**src/rtl/uart_16550_wb.sv**
```systemverilog
// uart_16550_wb: Wishbone-slave 16550-style UART. Register file, TX/RX FIFOs,
// baud tick generator and fixed-format 8N1 transmit/receive engines.
module uart_16550_wb #(
   parameter logic [31:0] BASE_ADDR  = 32'h1250_0000,
   parameter int unsigned REG_SHIFT  = 0,
   parameter int unsigned FIFO_DEPTH = 16,
   parameter logic [15:0] DIV_RESET  = 16'd1,
   parameter int unsigned OVERSAMPLE = 16
) (
   input  logic        CLK_I,
   input  logic        RST_I,
   input  logic [31:0] ADR_I,
   input  logic [31:0] DAT_I,
   output logic [31:0] DAT_O,
   input  logic        WE_I,
   input  logic [3:0]  SEL_I,
   input  logic        STB_I,
   input  logic        CYC_I,
   output logic        ACK_O,
   output logic        INT_O,
   input  logic        RXD,
   output logic        TXD
);
   localparam int unsigned AW = $clog2(FIFO_DEPTH);
   localparam int unsigned OW = (OVERSAMPLE > 1) ? $clog2(OVERSAMPLE) : 1;
   localparam logic [OW-1:0] OsLast = OW'(OVERSAMPLE - 1);
   localparam logic [OW-1:0] OsHalf = OW'(OVERSAMPLE / 2 - 1);
   localparam int unsigned TrigQ = (FIFO_DEPTH / 4 > 0) ? FIFO_DEPTH / 4 : 1;
   localparam int unsigned TrigH = (FIFO_DEPTH / 2 > 0) ? FIFO_DEPTH / 2 : 1;
   localparam int unsigned TrigF = (FIFO_DEPTH > 2) ? FIFO_DEPTH - 2 : 1;

   typedef enum logic [1:0] {StIdle, StStart, StData, StStop} state_e;

   // Register file
   logic [1:0]  ier_q, fcr_trig_q;
   logic [7:0]  lcr_q, mcr_q, scr_q, dll_q, dlm_q, dat_q;
   logic        ack_q, int_q, ovr_q, thre_q, thre_d, tx_was_empty_q;
   // FIFOs
   logic [7:0]  tx_mem [FIFO_DEPTH];
   logic [7:0]  rx_mem [FIFO_DEPTH];
   logic [AW:0] tx_wr_q, tx_rd_q, rx_wr_q, rx_rd_q, rx_count, rx_trig;
   // Baud and engines
   logic [15:0] baud_cnt_q, div_eff;
   state_e      tx_st_q, rx_st_q;
   logic [OW-1:0] tx_os_q, rx_os_q;
   logic [2:0]  tx_bit_q, rx_bit_q;
   logic [7:0]  tx_sh_q, rx_sh_q;
   logic        txd_q, rx_s1_q, rx_s2_q, rx_prev_q;

   logic [2:0]  idx;
   logic [7:0]  rdata, iir, lsr;
   logic        valid, wr, rd, dlab, tick;
   logic        thr_wr, dll_wr, dlm_wr, ier_wr, fcr_wr, rbr_rd, iir_rd, lsr_rd;
   logic        tx_empty, tx_full, tx_push, tx_pop;
   logic        rx_empty, rx_full, rx_pop, rx_push_req, rx_accept, rx_overrun;
   logic        rx_int, thre_int, rx_in;
   logic        unused_bits;

   assign idx    = ADR_I[REG_SHIFT+2:REG_SHIFT];
   assign valid  = STB_I & CYC_I & SEL_I[0] & (ADR_I[31:8] == BASE_ADDR[31:8]) & ~ack_q;
   assign wr     = valid & WE_I;
   assign rd     = valid & ~WE_I;
   assign dlab   = lcr_q[7];
   assign thr_wr = wr & (idx == 3'd0) & ~dlab;
   assign dll_wr = wr & (idx == 3'd0) & dlab;
   assign dlm_wr = wr & (idx == 3'd1) & dlab;
   assign ier_wr = wr & (idx == 3'd1) & ~dlab;
   assign fcr_wr = wr & (idx == 3'd2);
   assign rbr_rd = rd & (idx == 3'd0) & ~dlab;
   assign iir_rd = rd & (idx == 3'd2);
   assign lsr_rd = rd & (idx == 3'd5);

   assign tx_empty = tx_wr_q == tx_rd_q;
   assign tx_full  = (tx_wr_q[AW] != tx_rd_q[AW]) && (tx_wr_q[AW-1:0] == tx_rd_q[AW-1:0]);
   assign rx_empty = rx_wr_q == rx_rd_q;
   assign rx_full  = (rx_wr_q[AW] != rx_rd_q[AW]) && (rx_wr_q[AW-1:0] == rx_rd_q[AW-1:0]);
   assign rx_count = rx_wr_q - rx_rd_q;

   assign tx_push    = thr_wr & ~tx_full;
   assign tx_pop     = tick & ~tx_empty &
                       ((tx_st_q == StIdle) | ((tx_st_q == StStop) & (tx_os_q == OsLast)));
   assign rx_pop     = rbr_rd & ~rx_empty;
   assign rx_push_req = tick & (rx_st_q == StStop) & (rx_os_q == OsLast) & rx_s2_q;
   // A pop in the same cycle frees the slot the push needs.
   assign rx_accept  = rx_push_req & (~rx_full | rx_pop);
   assign rx_overrun = rx_push_req & rx_full & ~rx_pop;

   assign div_eff = ({dlm_q, dll_q} == 16'd0) ? 16'd1 : {dlm_q, dll_q};
   assign tick    = baud_cnt_q == div_eff - 16'd1;

   assign rx_int   = ier_q[0] & (rx_count >= rx_trig);
   assign thre_int = ier_q[1] & thre_q;
   assign iir      = rx_int ? 8'hC4 : (thre_int ? 8'hC2 : 8'hC1);
   assign lsr      = {1'b0, tx_empty & (tx_st_q == StIdle), tx_empty, 3'b000, ovr_q, ~rx_empty};
   assign rx_in    = mcr_q[4] ? txd_q : RXD;

   assign DAT_O = {24'h0, dat_q};
   assign ACK_O = ack_q;
   assign INT_O = int_q;
   assign TXD   = mcr_q[4] ? 1'b1 : txd_q;
   assign unused_bits = ^{ADR_I[7:0], DAT_I[31:8], SEL_I[3:1]};

   // RX trigger level from FCR[7:6]
   always_comb begin
      case (fcr_trig_q)
         2'd0:    rx_trig = (AW+1)'(1);
         2'd1:    rx_trig = (AW+1)'(TrigQ);
         2'd2:    rx_trig = (AW+1)'(TrigH);
         default: rx_trig = (AW+1)'(TrigF);
      endcase
   end

   // Read data mux
   always_comb begin
      rdata = 8'h00;
      case (idx)
         3'd0:    rdata = dlab ? dll_q : (rx_empty ? 8'h00 : rx_mem[rx_rd_q[AW-1:0]]);
         3'd1:    rdata = dlab ? dlm_q : {6'b0, ier_q};
         3'd2:    rdata = iir;
         3'd3:    rdata = lcr_q;
         3'd4:    rdata = mcr_q;
         3'd5:    rdata = lsr;
         3'd6:    rdata = 8'h00;
         default: rdata = scr_q;
      endcase
   end

   // THRE pending: clears on THR write or reporting IIR read, sets on empty transitions
   always_comb begin
      thre_d = thre_q;
      if (thr_wr || (iir_rd && iir == 8'hC2)) thre_d = 1'b0;
      if ((tx_empty && !tx_was_empty_q) || (ier_wr && DAT_I[1] && !ier_q[1] && tx_empty))
         thre_d = 1'b1;
   end

   // Bus response, control registers and interrupt output
   always_ff @(posedge CLK_I) begin
      if (RST_I) begin
         ack_q <= 1'b0;  dat_q <= 8'h00;  int_q <= 1'b0;
         ier_q <= 2'b00; lcr_q <= 8'h03;  mcr_q <= 8'h00; scr_q <= 8'h00;
         dll_q <= DIV_RESET[7:0]; dlm_q <= DIV_RESET[15:8]; fcr_trig_q <= 2'b00;
         ovr_q <= 1'b0;  thre_q <= 1'b0;  tx_was_empty_q <= 1'b1;
      end else begin
         ack_q <= valid;
         dat_q <= rd ? rdata : 8'h00;
         int_q <= rx_int | thre_int;
         thre_q <= thre_d;
         tx_was_empty_q <= tx_empty;
         if (ier_wr) ier_q <= DAT_I[1:0];
         if (dll_wr) dll_q <= DAT_I[7:0];
         if (dlm_wr) dlm_q <= DAT_I[7:0];
         if (fcr_wr) fcr_trig_q <= DAT_I[7:6];
         if (wr && idx == 3'd3) lcr_q <= DAT_I[7:0];
         if (wr && idx == 3'd4) mcr_q <= DAT_I[7:0];
         if (wr && idx == 3'd7) scr_q <= DAT_I[7:0];
         if (rx_overrun) ovr_q <= 1'b1;
         else if (lsr_rd || (fcr_wr && DAT_I[1])) ovr_q <= 1'b0;
      end
   end

   // FIFO pointers; a flush overrides any push/pop in the same cycle
   always_ff @(posedge CLK_I) begin
      if (RST_I || (fcr_wr && DAT_I[2])) begin
         tx_wr_q <= '0; tx_rd_q <= '0;
      end else begin
         if (tx_push) tx_wr_q <= tx_wr_q + 1'b1;
         if (tx_pop)  tx_rd_q <= tx_rd_q + 1'b1;
      end
      if (RST_I || (fcr_wr && DAT_I[1])) begin
         rx_wr_q <= '0; rx_rd_q <= '0;
      end else begin
         if (rx_accept) rx_wr_q <= rx_wr_q + 1'b1;
         if (rx_pop)    rx_rd_q <= rx_rd_q + 1'b1;
      end
   end

   // FIFO storage
   always_ff @(posedge CLK_I) begin
      if (tx_push)   tx_mem[tx_wr_q[AW-1:0]] <= DAT_I[7:0];
      if (rx_accept) rx_mem[rx_wr_q[AW-1:0]] <= rx_sh_q;
   end

   // Baud tick counter, restarted on divisor writes
   always_ff @(posedge CLK_I) begin
      if (RST_I || dll_wr || dlm_wr || tick) baud_cnt_q <= 16'd0;
      else                                   baud_cnt_q <= baud_cnt_q + 16'd1;
   end

   // TX engine: 8N1, LSB first, back-to-back frames without idle gap
   always_ff @(posedge CLK_I) begin
      if (RST_I) begin
         tx_st_q <= StIdle; tx_os_q <= '0; tx_bit_q <= 3'd0; tx_sh_q <= 8'h00; txd_q <= 1'b1;
      end else if (tick) begin
         case (tx_st_q)
            StIdle: if (!tx_empty) begin
               tx_sh_q <= tx_mem[tx_rd_q[AW-1:0]]; txd_q <= 1'b0; tx_os_q <= '0; tx_st_q <= StStart;
            end
            StStart: if (tx_os_q == OsLast) begin
               tx_os_q <= '0; tx_bit_q <= 3'd0; txd_q <= tx_sh_q[0]; tx_st_q <= StData;
            end else tx_os_q <= tx_os_q + 1'b1;
            StData: if (tx_os_q == OsLast) begin
               tx_os_q <= '0;
               if (tx_bit_q == 3'd7) begin
                  txd_q <= 1'b1; tx_st_q <= StStop;
               end else begin
                  txd_q <= tx_sh_q[1]; tx_sh_q <= tx_sh_q >> 1; tx_bit_q <= tx_bit_q + 3'd1;
               end
            end else tx_os_q <= tx_os_q + 1'b1;
            default: if (tx_os_q == OsLast) begin
               tx_os_q <= '0;
               if (!tx_empty) begin
                  tx_sh_q <= tx_mem[tx_rd_q[AW-1:0]]; txd_q <= 1'b0; tx_st_q <= StStart;
               end else tx_st_q <= StIdle;
            end else tx_os_q <= tx_os_q + 1'b1;
         endcase
      end
   end

   // RXD synchroniser plus previous sample for falling-edge detection
   always_ff @(posedge CLK_I) begin
      if (RST_I) begin
         rx_s1_q <= 1'b1; rx_s2_q <= 1'b1; rx_prev_q <= 1'b1;
      end else begin
         rx_s1_q <= rx_in; rx_s2_q <= rx_s1_q; rx_prev_q <= rx_s2_q;
      end
   end

   // RX engine: mid-bit sampling, glitch rejection on the start bit
   always_ff @(posedge CLK_I) begin
      if (RST_I) begin
         rx_st_q <= StIdle; rx_os_q <= '0; rx_bit_q <= 3'd0; rx_sh_q <= 8'h00;
      end else begin
         case (rx_st_q)
            StIdle: if (rx_prev_q && !rx_s2_q) begin
               rx_os_q <= '0; rx_st_q <= StStart;
            end
            StStart: if (tick) begin
               if (rx_os_q == OsHalf) begin
                  rx_os_q <= '0; rx_bit_q <= 3'd0;
                  rx_st_q <= rx_s2_q ? StIdle : StData;
               end else rx_os_q <= rx_os_q + 1'b1;
            end
            StData: if (tick) begin
               if (rx_os_q == OsLast) begin
                  rx_os_q <= '0; rx_sh_q <= {rx_s2_q, rx_sh_q[7:1]};
                  if (rx_bit_q == 3'd7) rx_st_q <= StStop;
                  else rx_bit_q <= rx_bit_q + 3'd1;
               end else rx_os_q <= rx_os_q + 1'b1;
            end
            default: if (tick) begin
               if (rx_os_q == OsLast) begin
                  rx_os_q <= '0; rx_st_q <= StIdle;
               end else rx_os_q <= rx_os_q + 1'b1;
            end
         endcase
      end
   end

endmodule

```
**config.mk**
```make
export PLATFORM = asap7
export DESIGN_NAME = uart_16550_wb
export DESIGN_NICKNAME = d
export VERILOG_FILES = /design/src/rtl/uart_16550_wb.sv
export SDC_FILE = /design/constraint.sdc
export NUM_CORES = 1
export LEC_CHECK = 0
export BUFFER_PORTS_ARGS = -buffer_cell BUFx2_ASAP7_75t_R
export CAP_MARGIN = 20
export CORE_ASPECT_RATIO = 1.2
export CORE_MARGIN = 2.5
export CORE_UTILIZATION = 45
export CORNER = BC
export CTS_CLUSTER_SIZE = 10
export DETAILED_ROUTE_END_ITERATION = 8
export GPL_ROUTABILITY_DRIVEN = 0
export GPL_TIMING_DRIVEN = 1
export PLACE_DENSITY = 0.65
export SYNTH_ARGS = -nofsm -noshare
export SYNTH_HDL_FRONTEND = slang
export SYNTH_SLANG_ARGS = --single-unit
```
**constraint.sdc**
```tcl
# times in ps, capacitances in fF
create_clock -name CLK_I -period 390 [get_ports CLK_I]
set_input_delay 39 -clock CLK_I [delete_from_list [all_inputs] [get_ports CLK_I]]
set_output_delay 39 -clock CLK_I [all_outputs]
set_load 1 [all_outputs]
```
# Word level (Yosys, flattened, before mapping)
# Memory sizes are Yosys's and may differ from the RTL's. A register that Yosys moved wholly into a read port is not among the register bits.
# Cells that the tools add are included.
op_classes:
  n_addsub: 11
  n_lt_le_gt_ge: 1
  n_eq_ne: 41
  mux: 69
  bitwise: 44
  n_reduce_logical: 46
op_table:
  columns: ["op", "n"]
  rows:
  - ["two-way mux 8 bit", 7]
  - ["one-hot mux 8 bit (7 select lines)", 1]
  - ["two-way mux 4 bit", 12]
  - ["AND 1 bit", 31]
  - ["two-way mux 2 bit", 15]
  - ["two-way mux 3 bit", 9]
  - ["== test 24 x 21 -> 1 bit (second input constant)", 1]
  - ["inequality test 2 bit (second input constant)", 12]
  - ["one-hot mux 8 bit (3 select lines)", 1]
  - ["adder 5 x 1 -> 5 bit (second input constant)", 4]
  - ["== test 3 bit (second input constant)", 6]
  - ["adder 16 x 1 -> 16 bit (second input constant)", 1]
  - ["== test 16 bit", 1]
  - ["zero test 16 bit", 1]
  - ["two-way mux 1 bit", 16]
  - ["two-way mux 16 bit", 1]
  - ["subtractor 16 x 1 -> 16 bit (second input constant)", 1]
  - ["logical AND 1 bit", 13]
  - ["one-hot mux 2 bit (3 select lines)", 2]
  - ["one-hot mux 3 bit (2 select lines)", 2]
  - ["one-hot mux 4 bit (3 select lines)", 1]
  - ["AND reduction 6 bit", 2]
  - ["nonzero test 2 bit", 6]
  - ["== test 2 bit (second input constant)", 5]
  - ["28 further kinds", 61]
word_totals:
  reg_bits: 131
  ramBits: 256
  in_bits: 74
  elab_cells: 244
  mem_count: 2
mem_list:
  columns: ["memory", "depth", "word_bits", "read_ports", "rd_clocked_by_memory_dff", "write_ports", "line_no", "rtl"]
  rows:
  - ["rx_mem", 16, 8, 1, 1, 1, "40", "logic [7:0] rx_mem [FIFO_DEPTH];"]
  - ["tx_mem", 16, 8, 1, 1, 1, "39", "logic [7:0] tx_mem [FIFO_DEPTH];"]

# Logic depth before layout (Yosys ltp)
# Gate-level depths: netlist of the first run.
logic_depth:
  depth_word: 12
  mapped_depth: 13
  mapped_depth_nobuf: 12

# Worst setup path after synthesis of the first run
# OpenSTA, ideal clock, no wires.
synth_timing:
  path_type: "register -> register"
  startpoint: "register dll_q[1]"
  endpoint: "register with a tool-made name"
  setup_time_ps: 15.2
  arrival_time_ps: 309.7
  t_required_ps: 374.8
  path_slack_ps: 65.1
  path_stages_with_launch: 11
  n_path_buf: 2
  period_less_slack_ps: 324.9
  path_cell_list: "DFFHQNx1 -> AND4x1 -> BUFx4f -> NAND3x1 -> OR5x1 -> AO211x2 -> OR3x1 -> BUFx2 -> OR4x1 -> XOR2x2 -> AND2x2"
synth_rtl:
  columns: ["item", "line_no", "rtl"]
  rows:
  - ["start, declared", "36", "logic [7:0] lcr_q, mcr_q, scr_q, dll_q, dlm_q, dat_q;"]
  - ["start signal, assigned", "150", "if (dll_wr) dll_q <= DAT_I[7:0];"]

# Worst setup path after layout of the first run
layout_timing:
  startpoint: "register dll_q[0]"
  endpoint: "memory rx_mem[15][2]"
layout_via:
  elab_chain_len: 10
layout_rtl:
  columns: ["item", "line_no", "rtl"]
  rows:
  - ["zero test 16 bit", "88", "assign div_eff = ({dlm_q, dll_q} == 16'd0) ? 16'd1 : {dlm_q, dll_q};"]
  - ["two-way mux 16 bit (*)", "88", null]
  - ["subtractor 16 x 1 -> 16 bit (*)", "89", "assign tick = baud_cnt_q == div_eff - 16'd1;"]
  - ["== test 16 bit (*)", "89", null]
  - ["AND 1 bit (*) (3 in series)", "83", "assign rx_push_req = tick & (rx_st_q == StStop) & (rx_os_q == OsLast) & rx_s2_q;"]
  - ["AND 1 bit (*)", "85", "assign rx_accept = rx_push_req & (~rx_full | rx_pop);"]
  - ["two-way mux 1 bit (*)", "180", "if (rx_accept) rx_mem[rx_wr_q[AW-1:0]] <= rx_sh_q;"]
  - ["two-way mux 1 bit (not written as such) (*)", "180", null]
  - ["end, declared", "40", null]
# Every way passes the cells marked *; elsewhere a longest branch is shown, timed or not.

==> flow_metrics.py, run 1 <==
metrics = {
    "outcome": {
        "outcome": "completed",
    },
    "synthesis": {
        "ys_warn_count": 1,
        "yosys_most_used_dff": "DFFHQNx1",
        "synth_area_sq_um": 304,
        "avgSynthCellArea_sq_um": 0.129,
        "synth_seq_area_share_pct": 37.9,
        "synth-seq-cells": 395,
        "synth_cell_types": 47,
        "async_flop_share_pct": 0,
        "syn_inst": 2363,
    },
    "floorplanning": {
        "dieArea_sq_um": 962,
        "die_w_um": 28.7,
        "core-area_sq_um": 664,
        "die_h_um": 33.5,
        "floorplan.initialDensity_pct": 45.8,
        "rows": 104,
        "ioPinCount": 109,
    },
    "setup_path": {
        "worstSetupStartpointType": "register",
        "critPathBufInv": 2,
        "required_ps": 446,
        "endpoint_kind": "register",
        "r2r-end": "rx_mem[15][2]",
        "critPathCapture": "rx_mem[15][2]",
        "worst_ep_arrival_time_ps": 424,
        "regToRegSetupSlack_ps": 22,
        "critPathTopFamily": "simple AND/OR/NAND/NOR gates",
        "ff2ff_path_depth": 10,
        "cp_slowest_cell": "OR5x1",
        "critPathLaunch": "dll_q[0]",
        "r2r_start": "dll_q[0]",
        "cp.depth": 10,
        "critPathMaxFanout": 27,
        "critPathMaxStageDelay_ps": 65,
        "path_class": "register to register",
        "critPathMostFrequentCell": "OR5x1",
        "cp_cell_sequence": "AND4x1 -> BUFx3 -> NAND2x2 -> OA31x2 -> OR5x1 -> OR5x1 -> BUFx6f -> OR5x1 -> AND2x2 -> AOI21x1",
    },
    "timing": {
        "clock_skew_ps": 9.17,
        "finalSetupViolations": 0,
        "fin_tns_setup_ps": 0,
        "drv_slew": 0,
        "rsz0062_at_grt": "no",
        "fin_crit_ps": 368,
        "fin_crit_sh_pct": 94.4,
        "tightest_slew_ps": 189,
        "relSlewSlack_pct": 41.1,
        "final_hold_viol_count": 0,
        "max_freq_ghz": 2.72,
    },
    "finish": {
        "mostFrequentLayoutCells": "DFFHQNx1, NAND2x1, INVx1",
        "insertedDiodeCount": 0,
        "fillCellCount": 3240,
        "multi_input_area_sq_um": 162,
        "layout.nets": 2386,
        "syn_to_final_growth_pct": 4.39,
        "layout_commonest_cell": "DFFHQNx1",
        "regArea_sq_um": 115,
        "utilization_pct": 47.8,
        "drive_gt1_share_pct": 34.0,
    },
    "detailed_routing": {
        "drtPass1Iterations": 4,
        "routedLengthm2_mm": 2.40,
        "vias": 19900,
        "wl_mm": 6.28,
        "routed-wl-m4_um": 416,
        "detail_route.wl_per_cell_um": 2.48,
        "ant_nets": 0,
        "viasPerCell": 7.87,
        "drt_iter0_markers": 494,
        "wl_m3_mm": 3.23,
        "drc": 0,
    },
    "global_route": {
        "grt_usage_pct": 7.66,
        "gr-usage-m4_pct": 1.35,
        "grt_busiest_layer": "M2",
        "grt_pass1_wl_mm": 9.66,
        "grt_max_degree": 41,
        "use_m2_pct": 16.8,
        "overflow": 0,
        "grt_pass1_vias": 18300,
        "grt_util_m3_pct": 16.7,
    },
    "flow_run": {
        "maxCapViolations": 0,
    },
    "placement": {
        "dp_hpwl_mm": 4.28,
        "io_buffers": 52,
    },
    "cts": {
        "clk_pin_slew_ps": 9,
        "insertion_delay_ps": 76,
        "cts_root_buf": "BUFx8",
        "cts_buffers": 45,
        "clock_path_buffers": 3,
        "h-tree-depth": 2,
        "cts_tree": "built",
        "cts_sinks": 395,
    },
    "pwr": {
        "peakVddDrop_mv": 4.52,
        "p_leak_nw": 234,
        "power_density_nw_per_um2": 11100,
    },
    "hold_path": {
        "hold_path_startpoint": "DAT_I[5]",
        "hold_class": "input port to register",
    },
}
-- sequential cells by signal, indices dropped and copies added, names as in the netlist, 8 cells and up, named ones only --
register,cells
mcr_q,8
tx_sh_q,8
baud_cnt_q,16
tx_mem,128
dlm_q,8
scr_q,8
dat_q,8
dll_q,8
lcr_q,8
rx_sh_q,8
rx_mem,128
-- worst min-delay path by stage --
stage,to,cells after the start
after floorplan,rx_s2_q,1
after global placement,rx_s2_q,1
after detailed placement,rx_s2_q,1
after CTS,ACK_O,4
after global routing,tx_mem[6][5],2
final,tx_mem[6][5],2
-- Yosys cell counts, types with 23 or more instances --
library cell	instances	area share (%)
AND2x2	95	2.7
AND2x4	70	3.4
AND3x1	73	2.1
AO21x1	84	2.4
AOI21x1	131	5.0
BUFx2	181	4.3
DFFHQNx1	395	38
INVx1	206	3.0
NAND2x1	342	9.8
NOR2x1	28	0.81
OA211x2	194	7.4
OA21x2	177	5.9
OAI21x1	32	1.2
OR3x1	112	3.2
OR4x1	24	0.81
OR5x1	23	0.88
XOR2x2	23	1.2
-- cell type report --
type / count / share of cell area, %
multi-input combinational: 1539 / 51.0
sequential: 395 / 36.3
clock buffer: 55 / 4.66
inverter: 206 / 2.84
timing repair buffer: 98 / 2.60
tap: 208 / 1.91
clock inverter: 3 / 0.432
tie: 24 / 0.331
-- report_power, final --
group / leakage (nW) / total (mW) / switching (mW) / internal (mW)
Clock: 15.5 / 1.75 / 0.666 / 1.08
Sequential: 56.4 / 1.58 / 0.0232 / 1.56
Combinational: 162 / 0.191 / 0.107 / 0.0842
Total: 234 / 3.52 / 0.796 / 2.73
-- per-layer routing --
| metal | vias up | part of all wire (%) |
|---|---|---|
| M4 | 154 | 6.6 |
| M2 | 11100 | 38 |
| M7 | - | 0 |
| M3 | 852 | 51 |
| M1 | 7828 | - |
| M5 | 0 | 3.6 |
| M6 | 0 | 0 |
-- metrics by stage --
stage	instances	setup WS (ps)	instance area, sq um	hold slack [ps]	power, mW
6_report	2528	21.7	318	7.16	3.52
5_1_grt	2528	11.0	318	2.79	3.60
4_1_cts	2528	23.9	318	0.577	3.54
3_5_place_dp	2468	30.6	301	31.5	1.81
3_3_place_gp	2468	33.4	301	30.9	1.81
2_1_floorplan	2386	65.1	305	30.4	1.79
-- logic make-up (layout without fill, tap and decap cells) --
group / after synthesis / after routing / share of synthesized area, %
AOI/OAI and AO/OA: 651 / 651 / 24.0
xor gates and xnor gates: 43 / 43 / 2.27
adders and majority gates: 5 / 5 / 0.288
buffers and inverters: 428 / 362 / 8.94
DFF: 395 / 395 / 37.9
other: 1 / 24 / 0.0144
and+or+nand+nor: 840 / 840 / 26.7
-- what timing repair did --
item                      in CTS  in global routing
hold buffers                   2                  0
hold endpoints to repair       3                  0
setup buffers                  0                  0
gates resized for setup        0                  0
Note: power is estimated with default switching activity, not from simulation.
==> inputs of run 2 (changes only) <==
--- a/config.mk
+++ b/config.mk
@@ -17,4 +17,5 @@
 export GPL_TIMING_DRIVEN = 1
 export PLACE_DENSITY = 0.65
+export REMOVE_ABC_BUFFERS = 1
 export SYNTH_ARGS = -nofsm -noshare
 export SYNTH_HDL_FRONTEND = slang
--- a/constraint.sdc
+++ b/constraint.sdc
@@ -3,3 +3,3 @@
 set_input_delay 39 -clock CLK_I [delete_from_list [all_inputs] [get_ports CLK_I]]
 set_output_delay 39 -clock CLK_I [all_outputs]
-set_load 1 [all_outputs]
+set_load 5 [all_outputs]
==> run 2 against run 1 <==
- clock power about the same
- first-iteration DRC count down 6.1%
- design area down 0.17%
- utilization down 0.083 points
- wire length down 1.0%
- combinational power up 6%
- register-to-register slack worse by 7 ps
- worst hold slack worse by 1.8 ps
- clock-buffer cell count up 4
- final cell count unchanged
- die area unchanged
==> flow_metrics.py, run 2 (same netlist as run 1, synthesis figures left out) <==
metrics = {
    "timing": {
        "rsz0062_at_grt": "no",
        "max_freq_ghz": 2.66,
        "fin_tns_setup_ps": 0,
        "fin_crit_ps": 375,
        "drv_slew": 0,
        "finalSetupViolations": 0,
        "tightest_slew_ps": 194,
        "clock_skew_ps": 8.58,
        "relSlewSlack_pct": 39.3,
        "final_hold_viol_count": 0,
        "fin_crit_sh_pct": 96.3,
    },
    "setup_path": {
        "worst_ep_arrival_time_ps": 431,
        "regToRegSetupSlack_ps": 15,
        "path_class": "register to register",
        "worstSetupStartpointType": "register",
        "required_ps": 446,
        "critPathMaxFanout": 27,
        "endpoint_kind": "register",
    },
    "detailed_routing": {
        "ant_nets": 0,
        "detail_route.wl_per_cell_um": 2.46,
        "drt_iter0_markers": 464,
        "drc": 0,
        "vias": 19900,
        "viasPerCell": 7.88,
        "wl_mm": 6.22,
        "drtPass1Iterations": 4,
    },
    "pwr": {
        "power_density_nw_per_um2": 11200,
        "net-switching-power_mw": 0.796,
        "peakVddDrop_mv": 4.68,
        "pwr-share-seq_pct": 44.6,
        "p_leak_nw": 233,
        "internal_power_mw": 2.75,
        "pwr-share-clk_pct": 49.7,
        "comb_power_share_pct": 5.7,
        "swShare_pct": 22.5,
    },
    "floorplanning": {
        "core-area_sq_um": 664,
        "die_h_um": 33.5,
        "floorplan.initialDensity_pct": 45.8,
        "dieArea_sq_um": 962,
        "die_w_um": 28.7,
        "ioPinCount": 109,
        "rows": 104,
    },
    "placement": {
        "dp_cells": 2466,
        "dp_hpwl_mm": 4.21,
        "io_buffers": 52,
        "placed_area_sq_um": 301,
    },
    "cts": {
        "h-tree-depth": 2,
        "cts_sinks": 395,
        "clock_path_buffers": 3,
        "cts_setup_buffers": 0,
        "post_cts_resize_count": 0,
        "clk_pin_slew_ps": 9,
        "cts_root_buf": "BUFx8",
        "insertion_delay_ps": 75,
        "cts_tree": "built",
        "cts_buffers": 45,
        "cts_hold_buf": 1,
    },
    "flow_run": {
        "maxCapViolations": 0,
    },
    "global_route": {
        "use_m2_pct": 16.6,
        "grt_pass1_wl_mm": 9.62,
        "grt_usage_pct": 7.60,
        "grt_pass1_vias": 18400,
        "grt_busiest_layer": "M3",
        "gr-usage-m4_pct": 1.85,
        "grt_max_degree": 65,
        "grt_util_m3_pct": 16.6,
        "overflow": 0,
    },
    "finish": {
        "instances_no_fill": 2528,
        "fin_area_sq_um": 317,
        "mostFrequentLayoutCells": "DFFHQNx1, NAND2x1, INVx1",
        "utilization_pct": 47.7,
        "syn_to_final_growth_pct": 4.21,
        "layout.nets": 2383,
        "insertedDiodeCount": 0,
        "drive_gt1_share_pct": 34.0,
        "layout_commonest_cell": "DFFHQNx1",
    },
    "hold_path": {
        "hold_class": "input port to register",
    },
    "outcome": {
        "outcome": "completed",
    },
}
[run 2: layout make-up]
class                   count  area (sq um)
fillers                  3244           347
inverters                 206          9.01
clock buffers              59          15.3
repair buffers             95          7.71
multi-input cells        1539           162
tie cells                  24          1.05
flip-flops and latches    395           115
well taps                 208          6.07
clock inverters             2         0.816
[run 2: final timing paths]
check / start / end / cells past startpoint
max: dll_q[3] / rx_mem[7][4] / 9
min reg2reg: rx_s1_q / rx_s2_q / 1
max reg2reg: dll_q[3] / rx_mem[7][4] / 9
min: DAT_I[5] / tx_mem[10][5] / 2
[run 2: through the flow]
stage	hold WS [ps]	setup slack [ps]	power (mW)
after floorplan	30.4	-102	1.78
after global placement	32.3	28.6	1.82
after detailed placement	31.3	25.4	1.82
after CTS	1.39	20.7	3.56
after global routing	2.35	4.95	3.62
final	5.40	14.6	3.54
[run 2: per-layer routing]
metal,wire length (um),vias to the layer above
M1,-,7825
M2,2320,11000
M3,3190,950
M4,543,116
M5,159,0
M6,0,0
M7,0,-
[run 2: power groups by stage]
stage | clock network [mW] | registers [mW] | logic [mW]
finish | 1.76 | 1.58 | 0.202
global route | 1.84 | 1.58 | 0.211
CTS | 1.78 | 1.58 | 0.201
detailed placement | 0 | 1.62 | 0.201
global placement | 0 | 1.62 | 0.200
floorplan | 0 | 1.63 | 0.145
[run 2: critical path, stage by stage (launching register included)]
cell and delay [ps]:
DFFHQNx1 39, AND4x1 45, AND4x1 50, OAI21x1 15
AO221x1 24, OR5x1 35, BUFx3 27, OR5x1 68
AND2x4 27, AOI21x1 8
==> inputs of run 3 (changes only) <==
CORE_ASPECT_RATIO = 2   (was 1.2)
==> run 3 against run 2 <==
- utilization rose by 0.10 points
- critical path type unchanged
- die area rose by 1.5%
- worst hold slack improved by 2.2 ps
- first-iteration DRC count fell by 11%
- sequential cell count did not move
- highest routed layer is now M7
- critical endpoint is now rx_mem[10][6]
- global-route usage rose by 0.61 points
- sequential power barely moved
- wire length rose by 11%
- non-clock buffer count rose by 3
- design area rose by 0.68%
==> flow_metrics.py, run 3 (same netlist as run 1, synthesis figures left out) <==
metrics = {
    "outcome": {
        "outcome": "completed",
    },
    "setup_path": {
        "required_ps": 446,
        "regToRegSetupSlack_ps": 13,
        "worstSetupStartpointType": "register",
        "ff2ff_path_depth": 10,
        "path_class": "register to register",
        "critPathMostFrequentCell": "OR5x1",
        "r2r-end": "rx_mem[10][6]",
        "r2r_start": "dll_q[0]",
        "critPathMaxStageDelay_ps": 67,
        "worst_ep_arrival_time_ps": 433,
        "endpoint_kind": "register",
        "cp_slowest_cell": "OR5x1",
        "critPathMaxFanout": 27,
        "cp_cell_sequence": "AND4x1 -> BUFx3 -> NAND2x2 -> OA31x2 -> OR5x1 -> OR5x1 -> BUFx6f -> OR5x1 -> AND2x4 -> AOI21x1",
    },
    "hold_path": {
        "hold_end": "tx_mem[12][5]",
        "hold_class": "input port to register",
        "hold_path_startpoint": "DAT_I[5]",
        "whs_path_depth": 2,
    },
    "floorplanning": {
        "floorplan.initialDensity_pct": 45.6,
        "ioPinCount": 109,
        "die_w_um": 23.4,
        "dieArea_sq_um": 977,
        "core-area_sq_um": 667,
        "die_h_um": 41.8,
        "rows": 135,
    },
    "placement": {
        "io_buffers": 52,
        "dp_hpwl_mm": 5.03,
        "pre_cts_slack_ps": 27.4,
    },
    "global_route": {
        "grt_pass1_wl_mm": 10.4,
        "grt_pass1_vias": 18600,
        "grt_usage_pct": 8.21,
        "grt_max_degree": 67,
        "overflow": 0,
    },
    "finish": {
        "drive_gt1_share_pct": 34.1,
        "mostFrequentLayoutCells": "DFFHQNx1, NAND2x1, INVx1",
        "insertedDiodeCount": 0,
        "syn_to_final_growth_pct": 4.92,
        "layout.nets": 2386,
        "layout_commonest_cell": "DFFHQNx1",
    },
    "detailed_routing": {
        "drtPass1Iterations": 4,
        "wl_mm": 6.91,
        "viasPerCell": 7.77,
        "vias": 20100,
        "drt_iter0_markers": 411,
        "drc": 0,
        "ant_nets": 0,
        "detail_route.wl_per_cell_um": 2.67,
    },
    "cts": {
        "post_cts_resize_count": 0,
        "clock_path_buffers": 3,
        "cts_setup_buffers": 0,
        "cts_buffers": 45,
        "cts_tree": "built",
        "cts_root_buf": "BUFx8",
        "clk_pin_slew_ps": 9,
        "cts_sinks": 395,
        "insertion_delay_ps": 77,
        "h-tree-depth": 2,
    },
    "pwr": {
        "p_leak_nw": 234,
        "peakVddDrop_mv": 4.10,
        "power_density_nw_per_um2": 11100,
    },
    "timing": {
        "final_hold_viol_count": 0,
        "tightest_slew_ps": 199,
        "fin_ws_ps": 13.0,
        "drv_slew": 0,
        "rsz0062_at_grt": "no",
        "fin_crit_sh_pct": 96.7,
        "finalSetupViolations": 0,
        "fin_crit_ps": 377,
        "clock_skew_ps": 10.9,
        "fin_tns_setup_ps": 0,
        "relSlewSlack_pct": 37.8,
        "max_freq_ghz": 2.65,
    },
    "flow_run": {
        "maxCapViolations": 0,
    },
}
## run 3: layout make-up
cell class	count	area, sq um
well taps	270	7.87
multi-input cells	1539	162
tie cells	24	1.05
clock inverters	2	0.816
fillers	3312	348
flip-flops and latches	395	115
inverters	206	9.01
repair buffers	98	8.14
clock buffers	58	15.3
## run 3: metrics by stage
stage / std cells / hold slack (ps) / instance area (sq um) / utilization [%] / total power [mW]
global route: 2592 / 3.72 / 319 / 47.8 / 3.62
CTS: 2592 / 0.996 / 319 / 47.8 / 3.56
detailed placement: 2530 / 32.1 / 303 / 45.4 / 1.83
finish: 2592 / 7.64 / 319 / 47.8 / 3.55
floorplan: 2164 / 30.4 / 287 / - / 1.78
global placement: 2530 / 31.6 / 303 / 45.4 / 1.82
## run 3: power by group
part | internal [mW] | switching (mW) | total [mW]
Clock | 1.10 | 0.660 | 1.76
Sequential | 1.56 | 0.0196 | 1.58
Combinational | 0.0828 | 0.124 | 0.207
Total | 2.74 | 0.804 | 3.55
## run 3: repair_timing
action	4_1_cts	5_1_grt
endpoints found under the hold margin	2	0
setup endpoints to repair	0	0
hold buffers	2	0
## run 3: worst max path at each step
stage | to | start | slack [ps] | cells after the start
after global placement | rx_mem[7][7] | dll_q[0] | 29 | 10
after CTS | rx_mem[10][6] | dll_q[0] | 22 | 10
after floorplan | dat_q[7] | register | -102 | 7
final | rx_mem[10][6] | dll_q[0] | 13 | 10
after global routing | rx_mem[6][3] | dll_q[0] | 9 | 10
after detailed placement | rx_mem[10][7] | dll_q[0] | 27 | 10
## run 3: critical path: cells and delay by family (launching register included)
family | cells | cell delay [ps]
AND/OR/NAND/NOR | 6 | 210
AO/OA/AOI/OAI | 2 | 29
flip-flops | 1 | 53
buffers and inverters | 2 | 45
## run 3: per-layer routing
layer  routed length, um  vias up  track usage (%)
M1                     -     7830                -
M2                  2220    11300             14.8
M3                  4020      817             20.3
M4                   406      142             1.57
M5                   261        2             2.44
M6                     0        2                0
M7                     4        -                0
